**config.mk**
```make
export PLATFORM = asap7
export DESIGN_NAME = dmem_arbiter
export DESIGN_NICKNAME = d
export VERILOG_FILES = /design/src/rtl/dmem_arbiter.sv
export SDC_FILE = /design/constraint.sdc
export NUM_CORES = 1
export LEC_CHECK = 0
export BUFFER_PORTS_ARGS = -buffer_cell BUFx3_ASAP7_75t_R
export CORE_AREA = 1 1 11.3 11.5
export CORNER = TC
export DETAILED_ROUTE_END_ITERATION = 16
export DIE_AREA = 0 0 12.3 12.5
export GPL_TIMING_DRIVEN = 0
export PLACE_DENSITY_LB_ADDON = 0.08
export SLEW_MARGIN = 20
export SYNTH_ARGS = -nofsm -noshare
export SYNTH_HDL_FRONTEND = slang
export SYNTH_SLANG_ARGS = --single-unit
```
**constraint.sdc**
```tcl
# times in ps, capacitances in fF
create_clock -name clk -period 310 [get_ports clk]
set_clock_uncertainty 20 [all_clocks]
set_input_delay 93 -clock clk [delete_from_list [all_inputs] [get_ports clk]]
set_output_delay 93 -clock clk [all_outputs]
set_load 10 [all_outputs]
```
**src/rtl/dmem_arbiter.sv**
```systemverilog
// Shares the single-port data memory between the CPU and a host preload/readback port.
// The CPU owns the port by default; the host gets idle cycles, or one forced stall cycle after STARVE losses.
module dmem_arbiter #(
    parameter int DATA_W = 32,
    parameter int ADDR_W = 16,
    parameter int STARVE = 4
) (
    input  logic              clk,
    input  logic              rst_n,
    input  logic              cpu_req,
    input  logic              cpu_we,
    input  logic [ADDR_W-1:0] cpu_addr,
    input  logic [DATA_W-1:0] cpu_wd,
    output logic [DATA_W-1:0] cpu_rd,
    output logic              cpu_stall,
    input  logic              host_req,
    input  logic              host_we,
    input  logic [ADDR_W-1:0] host_addr,
    input  logic [DATA_W-1:0] host_wd,
    output logic [DATA_W-1:0] host_rd,
    output logic              host_ack,
    output logic [ADDR_W-1:0] mem_a,
    output logic              mem_we,
    output logic [DATA_W-1:0] mem_wd,
    input  logic [DATA_W-1:0] mem_rd
);

    typedef enum logic {H_WAIT, H_ACK} state_t;

    localparam logic [3:0] STARVE_C = 4'(STARVE);

    state_t     state, state_nxt;
    logic [3:0] wait_cnt, wait_cnt_nxt;
    logic       host_gnt;

    always_comb begin
        host_gnt     = 1'b0;
        state_nxt    = state;
        wait_cnt_nxt = wait_cnt;
        if (state == H_WAIT) begin
            // rst_n gating keeps the port quiet while reset is held asynchronously
            host_gnt = rst_n & host_req & (~cpu_req | (wait_cnt == STARVE_C));
            if (host_gnt) begin
                state_nxt    = H_ACK;
                wait_cnt_nxt = 4'd0;
            end else if (!host_req) begin
                wait_cnt_nxt = 4'd0;
            end else if (wait_cnt != STARVE_C) begin
                wait_cnt_nxt = wait_cnt + 4'd1;
            end
        end else begin
            state_nxt    = H_WAIT;
            wait_cnt_nxt = 4'd0;
        end
    end

    assign mem_a     = host_gnt ? host_addr : cpu_addr;
    assign mem_wd    = host_gnt ? host_wd   : cpu_wd;
    assign mem_we    = rst_n & (host_gnt ? host_we : (cpu_req & cpu_we));
    assign cpu_stall = cpu_req & host_gnt;
    assign cpu_rd    = mem_rd;

    always_ff @(posedge clk or negedge rst_n) begin
        if (!rst_n) begin
            state    <= H_WAIT;
            wait_cnt <= 4'd0;
            host_ack <= 1'b0;
            host_rd  <= '0;
        end else begin
            state    <= state_nxt;
            wait_cnt <= wait_cnt_nxt;
            host_ack <= host_gnt;
            if (host_gnt)
                host_rd <= mem_rd;
        end
    end

endmodule

```
==> results of run 1 <==
placed cells by master, fill, tap and decap left out, drive strengths merged:
master	instances
AND2	1
AND3	81
AND4	3
AND5	3
AO21	81
AO31	1
BUF	323
DFFASRHQN	37
INV	38
NAND2	2
NAND3	1
OA21	1
OAI21	1
OR3	1
TIEHI	37
XOR2	2
logic make-up (layout without fill, tap and decap cells):
kind of cell	Yosys count	in the layout	share of synthesized area
buffers and inverters	94	361	0.185
AND/OR/NAND/NOR	92	92	0.224
AO/OA/AOI/OAI	84	84	0.220
flip-flops	37	37	0.362
XOR/XNOR	2	2	0.00827
other	1	37	0.00113
power groups by stage:
stage               combinational (mW)  clock, mW  sequential, mW
floorplan                        0.267          0           0.152
global placement                 0.388          0           0.153
detailed placement               0.389          0           0.153
CTS                              0.411     0.0824           0.149
global route                     0.422     0.0870           0.150
finish                           0.411     0.0809           0.149
worst min path at each step:
stage | from | end | cells past startpoint
after global placement | host_rd[2]$_DFFE_PN0P_ | host_rd[2]$_DFFE_PN0P_ | 2
after detailed placement | host_rd[6]$_DFFE_PN0P_ | host_rd[6]$_DFFE_PN0P_ | 2
after floorplan | rst_n | host_ack$_DFF_PN0_ | 0
after CTS | rst_n | host_rd[25]$_DFFE_PN0P_ | 1
after global routing | rst_n | host_rd[30]$_DFFE_PN0P_ | 1
final | rst_n | host_rd[30]$_DFFE_PN0P_ | 1
metal layers:
| layer | track usage | vias up | share of wire |
|---|---|---|---|
| M1 | - | 1583 | - |
| M2 | 0.191 | 2021 | 0.34 |
| M3 | 0.179 | 331 | 0.43 |
| M4 | 0.0497 | 125 | 0.14 |
| M5 | 0.0476 | 0 | 0.089 |
| M6 | 0 | 0 | 0 |
| M7 | 0 | - | 0 |
registers in the layout (all words and copies together), names as in the netlist:
| name | count |
|---|---|
| host_rd | 32 |
| host_ack | 1 |
| wait_cnt | 4 |
cell type report:
type                    instances  area (um2)  share of cell area
repair buffers                259        25.8               0.372
well taps                      76        2.22              0.0320
inverters                      36        1.60              0.0232
clock buffers                   6       0.569             0.00822
plain buffers                  58        5.72              0.0826
clock inverters                 2       0.146             0.00211
tie cells                      37        1.62              0.0234
multi-input cells             178        17.5               0.253
flip-flops and latches         37        14.0               0.203
per-stage QoR:
| stage | setup TNS (ps) | cell area (um2) |
|---|---|---|
| final | -5229 | 69.2 |
| after detailed placement | -8411 | 64.4 |
| after global placement | -8438 | 64.4 |
| after floorplan | -1877 | 40.5 |
| after global routing | -5332 | 69.2 |
| after CTS | -4909 | 68.7 |
what timing repair did:
action	in CTS	in global routing
resized for setup	107	1
pin swaps	2	0
endpoints found under the setup margin	50	51
setup buffers	5	6
hold buffers	0	0
worst reg2reg max path: stages (launching register included):
cell and delay [ps]:
DFFASRHQNx1_ASAP7_75t_R 71, AND2x4_ASAP7_75t_R 27, AO31x2_ASAP7_75t_R 28, NAND2x2_ASAP7_75t_R 31, BUFx3_ASAP7_75t_R 26, BUFx3_ASAP7_75t_R 21, BUFx6f_ASAP7_75t_R 22, AO21x1_ASAP7_75t_R 23
==> impl_metrics.env, run 1 <==
export IMPL_final_net_count=746
export IMPL_yosysMostFrequentCell="AND3x1_ASAP7_75t_R"
export IMPL_die_w_um=12.3
export IMPL_failed_checks="negative setup slack"
export IMPL_numCtsBuffers=5
export IMPL_post_synth_top_area_fraction=0.362
export IMPL_synthesis_area_per_instance_um2=0.125
export IMPL_htreeDepth=2
export IMPL_syn_area_um2=38.8
export IMPL_commonest_register_cell_after_synthesis="DFFASRHQNx1_ASAP7_75t_R"
export IMPL_worst_slew_pin_transition_ps=85.3
export IMPL_final_max_slew_violation_count=0
export IMPL_ys_top_cells_by_count="AND3x1_ASAP7_75t_R, AO21x2_ASAP7_75t_R, BUFx2_ASAP7_75t_R"
export IMPL_clock_path_buffers=2
export IMPL_placed_cells_incl_taps=670
export IMPL_ys_ff_latch=37
export IMPL_post_route_drc_count=0
export IMPL_power_switching_mw=0.302
export IMPL_fp_dieH_um=12.5
export IMPL_crit_path_cell_trace="BUFx12f, AND3x1, BUFx6f, NAND2x2, BUFx6f, AO21x2, BUFx6f"
export IMPL_cellPowerDensity_nw_per_um2=9260
export IMPL_final_layout_size_suffix_gt1_frac=0.659
export IMPL_cap_viol_max_count=0
export IMPL_worst_case_setup_margin_in_the_final_layout_ps=-107
export IMPL_wirelength_mm=1.23
export IMPL_final_setup_viol_count=50
export IMPL_timing_max_slew_rel_slack=0.733
export IMPL_path_max_fanout=42
export IMPL_critical_path_slowest_cell="AND3x1_ASAP7_75t_R"
export IMPL_portBuffers=248
export IMPL_route_m4_wl_um=169
export IMPL_result_of_the_run="complete, but fails checks"
export IMPL_layout_min_cycle_time_ps=417
export IMPL_m3WireLength_um=529
export IMPL_grt_first_pass_wirelength_mm=1.88
export IMPL_worst_reg2reg_path_length_in_cells=7
export IMPL_crit_path_end_kind="output pin"
export IMPL_final_hold_worst_slack_ps=1.39
export IMPL_post_synth_main_area_contributors="DFFASRHQNx1_ASAP7_75t_R, AND3x1_ASAP7_75t_R, AO21x2_ASAP7_75t_R, BUFx2_ASAP7_75t_R, BUFx6f_ASAP7_75t_R"
export IMPL_detailedRoute_firstIterationViolations=71
export IMPL_synth_yosys_seq_area_share=0.362
export IMPL_timing_hold_worst_class="input pin to async pin"
export IMPL_critical_path_startpoint_type="input pin"
export IMPL_initial_core_utilization=0.368
export IMPL_criticalPathCategory="input pin to output pin"
export IMPL_drt_m2_wl_um=420
export IMPL_p_int_mw=0.339
export IMPL_num_vias=4060
export IMPL_floorplan_io_pins=249
export IMPL_synth_async_sr_flop_share=1.00
export IMPL_detail_route_antenna_nets=0
export IMPL_timing_critical_path_buf_inv=4
export IMPL_p_leak_nw=65.4
export IMPL_critPathCapture="mem_a[15]"
export IMPL_synth_cell_type_count=22
export IMPL_power_frac_seq=0.232
export IMPL_design_die_area_um2=154
export IMPL_synth_area_leader_cell="DFFASRHQNx1_ASAP7_75t_R"
export IMPL_r2r_start="wait_cnt[1]$_DFFE_PN0P_"
export IMPL_design_core_area_um2=105
export IMPL_core_utilization_of_the_finished_layout=0.657
export IMPL_timing_rr_end="host_rd[31]$_DFFE_PN0P_"
export IMPL_cpPeakStageDelay_ps=36
export IMPL_worst_endpoint_required_ps=197
export IMPL_core_rowCount=38
export IMPL_clock_latency_ps=53
export IMPL_clkTransAtPathRegs_ps=35
export IMPL_detailedPlacementHpwl_mm=1.00
export IMPL_groute_usage_overall=0.0944
export IMPL_worstSetupStartpoint="rst_n"
export IMPL_timing_final_crit_share=1.34
export IMPL_areaGrowthSynthToFinish_pct=78.5
export IMPL_switching_share=0.472
export IMPL_ctsRootBufferMaster="BUFx2_ASAP7_75t_R"
export IMPL_library_cell_appearing_most_often_on_the_critical_path="BUFx6f_ASAP7_75t_R"
export IMPL_worstPathArrival_ps=304
export IMPL_number_of_global_route_vias_before_repair=4078
export IMPL_numClockSinks=37
export IMPL_timing_critical_path_depth=7
export IMPL_report_final_hold_viol_count=0
export IMPL_peakVddDrop_v=0.00412
export IMPL_path_delay_family="buffers and inverters"
export IMPL_yosysWarningCount=1
export IMPL_reg2reg_setup_slack_ps=25
export IMPL_antenna_diode_count=0
export IMPL_routedWlPerCell_um=1.79
export IMPL_combinational_group_share_of_total_power=0.641
export IMPL_grt_start_max_net_pins=43
export IMPL_finalPower_mw=0.641
export IMPL_clkPwrFrac=0.126
export IMPL_grt_ovfl_total=0
export IMPL_grt_setup_unrepaired="true"
export IMPL_gp_congestion=0.556
export IMPL_synthesized_instance_count=310
export IMPL_fin_cells=689
export IMPL_first_pass_iters=2
export IMPL_vias_per_cell=5.89
export IMPL_dp_slack_ps=-146
export IMPL_clock_tree_from_tritoncts="built"
export IMPL_final_fill_count=594
export IMPL_fmaxAchievable_mhz=2400
Power figures use the tool's default switching activity.
==> run 2, diff against run 1 <==
--- a/config.mk
+++ b/config.mk
@@ -11,8 +11,8 @@
 export DETAILED_ROUTE_END_ITERATION = 16
 export DIE_AREA = 0 0 12.3 12.5
 export GPL_TIMING_DRIVEN = 0
+export HOLD_SLACK_MARGIN = 6.0
 export PLACE_DENSITY_LB_ADDON = 0.08
-export SLEW_MARGIN = 20
 export SYNTH_ARGS = -nofsm -noshare
 export SYNTH_HDL_FRONTEND = slang
 export SYNTH_SLANG_ARGS = --single-unit
==> run 2 against run 1 <==
  * The run still ends with negative setup slack unresolved
  * Critical path depth unchanged
  * Via count up 1.6%
  * Non-clock buffer count up 4
  * Register-to-register slack about the same
  * Cell count up 0.58%
  * Highest routed layer unchanged
==> impl_metrics.env, run 2 (synthesized netlist as in run 1, its figures left out) <==
export IMPL_crit_path_end_kind="output pin"
export IMPL_largest_reg_flops=32
export IMPL_htreeDepth=2
export IMPL_timing_hold_worst_class="input pin to async pin"
export IMPL_criticalPathCategory="register to output pin"
export IMPL_final_common_cell="BUFx3_ASAP7_75t_R"
export IMPL_design_die_area_um2=154
export IMPL_worst_endpoint_required_ps=197
export IMPL_fin_cells=693
export IMPL_fmaxAchievable_mhz=2450
export IMPL_worst_slew_pin_transition_ps=78.1
export IMPL_number_of_global_route_vias_before_repair=4121
export IMPL_worst_case_setup_margin_in_the_final_layout_ps=-98.9
export IMPL_routedWlPerCell_um=1.82
export IMPL_critical_path_startpoint_type="register"
export IMPL_antenna_diode_count=0
export IMPL_fp_dieH_um=12.5
export IMPL_fin_setup_tns_ps=-4815
export IMPL_grt_start_max_net_pins=18
export IMPL_floorplan_io_pins=249
export IMPL_clock_tree_from_tritoncts="built"
export IMPL_numCtsBuffers=5
export IMPL_initial_core_utilization=0.368
export IMPL_grt_first_pass_wirelength_mm=1.92
export IMPL_reg2reg_setup_slack_ps=24
export IMPL_cellPowerDensity_nw_per_um2=9250
export IMPL_path_max_fanout=10
export IMPL_failed_checks="negative setup slack"
export IMPL_areaGrowthSynthToFinish_pct=79.2
export IMPL_clkTransAtPathRegs_ps=36
export IMPL_core_rowCount=38
export IMPL_timing_rr_end="host_rd[31]$_DFFE_PN0P_"
export IMPL_clock_path_buffers=2
export IMPL_regMostFlops="host_rd"
export IMPL_timing_max_slew_rel_slack=0.756
export IMPL_final_max_slew_violation_count=0
export IMPL_dp_slack_ps=-146
export IMPL_core_utilization_of_the_finished_layout=0.660
export IMPL_final_setup_viol_count=50
export IMPL_timing_final_crit_share=1.32
export IMPL_clock_latency_ps=53
export IMPL_layout_common_cells="BUFx3_ASAP7_75t_R, AND3x1_ASAP7_75t_R, AO21x2_ASAP7_75t_R, BUFx6f_ASAP7_75t_R, BUFx2_ASAP7_75t_R"
export IMPL_gp_congestion=0.556
export IMPL_detail_route_antenna_nets=0
export IMPL_wirelength_mm=1.26
export IMPL_worstPathArrival_ps=296
export IMPL_r2r_start="wait_cnt[1]$_DFFE_PN0P_"
export IMPL_peakVddDrop_v=0.00432
export IMPL_design_core_area_um2=105
export IMPL_cap_viol_max_count=0
export IMPL_vias_per_cell=5.95
export IMPL_numClockSinks=37
export IMPL_detailedRoute_firstIterationViolations=63
export IMPL_final_layout_size_suffix_gt1_frac=0.661
export IMPL_die_w_um=12.3
export IMPL_p_leak_nw=65.7
export IMPL_ctsRootBufferMaster="BUFx2_ASAP7_75t_R"
export IMPL_grt_ovfl_total=0
export IMPL_num_vias=4126
export IMPL_placed_cells_incl_taps=670
export IMPL_detailedPlacementHpwl_mm=1.00
export IMPL_final_net_count=750
export IMPL_worst_reg2reg_path_length_in_cells=7
export IMPL_report_final_hold_viol_count=0
export IMPL_post_route_drc_count=0
export IMPL_reg_largest_list="host_rd x32, wait_cnt x4, host_ack x1"
export IMPL_portBuffers=248
export IMPL_first_pass_iters=2
export IMPL_groute_usage_overall=0.0969
export IMPL_grt_setup_unrepaired="true"
export IMPL_layout_min_cycle_time_ps=409
export IMPL_result_of_the_run="complete, but fails checks"
==> run 2: cell types whose count changed in the layout (fill, tap and decap cells not counted), sizes merged <==
cell	delta
BUF	+4
==> run 2: report_power, final <==
part / leakage (nW) / switching [mW] / internal (mW)
Sequential: 6.15 / 0.00787 / 0.141
Combinational: 58.8 / 0.247 / 0.166
Clock: 0.801 / 0.0489 / 0.0326
Total: 65.7 / 0.304 / 0.339
==> run 2: worst max-delay path: stages, from the launching register on <==
cell and delay (ps):
DFFASRHQNx1_ASAP7_75t_R 72, AND2x4_ASAP7_75t_R 27, AO31x2_ASAP7_75t_R 27, BUFx12f_ASAP7_75t_R 24, BUFx6f_ASAP7_75t_R 21, AND3x1_ASAP7_75t_R 18, AO21x2_ASAP7_75t_R 26, BUFx6f_ASAP7_75t_R 22
==> run 2: what timing repair did <==
action,in CTS,in global routing
endpoints found under the hold margin,3,0
pin swaps,2,0
setup buffers,5,6
endpoints found under the setup margin,50,51
hold buffers,4,0
resized for setup,107,1
==> run 2: worst max path at each step <==
stage / from / endpoint / slack [ps] / cells after the start
detailed placement: rst_n / mem_wd[31] / -146 / 7
global placement: rst_n / mem_wd[27] / -147 / 7
CTS: wait_cnt[2]$_DFFE_PN0P_ / mem_a[2] / -101 / 7
global route: wait_cnt[3]$_DFFE_PN0P_ / mem_a[15] / -109 / 7
floorplan: rst_n / mem_wd[17] / -38 / 5
finish: wait_cnt[1]$_DFFE_PN0P_ / mem_a[2] / -99 / 7
==> run 2: routing by layer <==
metal	vias up	share of wire	wire [um]	global-route usage
M4	127	0.14	175	0.0510
M2	2067	0.34	427	0.194
M6	0	0	0	0
M1	1591	-	-	-
M3	341	0.43	543	0.184
M7	-	0	0	0
M5	0	0.090	113	0.0490
==> run 2: cell type report <==
class | instances | area (um2)
buffer | 58 | 5.72
clock buffer | 6 | 0.569
clock inverter | 2 | 0.146
fill | 593 | 35.8
inverter | 36 | 1.60
multi-input combinational | 178 | 17.5
sequential | 37 | 14.0
tap | 76 | 2.22
tie | 37 | 1.62
timing repair buffer | 263 | 26.1
==> run 2: metrics by stage <==
stage,area (um2),total power [mW],hold WS (ps)
CTS,68.9,0.644,18.3
detailed placement,64.4,0.543,50.1
global placement,64.4,0.541,50.4
global route,69.5,0.661,15.4
floorplan,40.5,0.419,51.8
finish,69.5,0.643,19.8
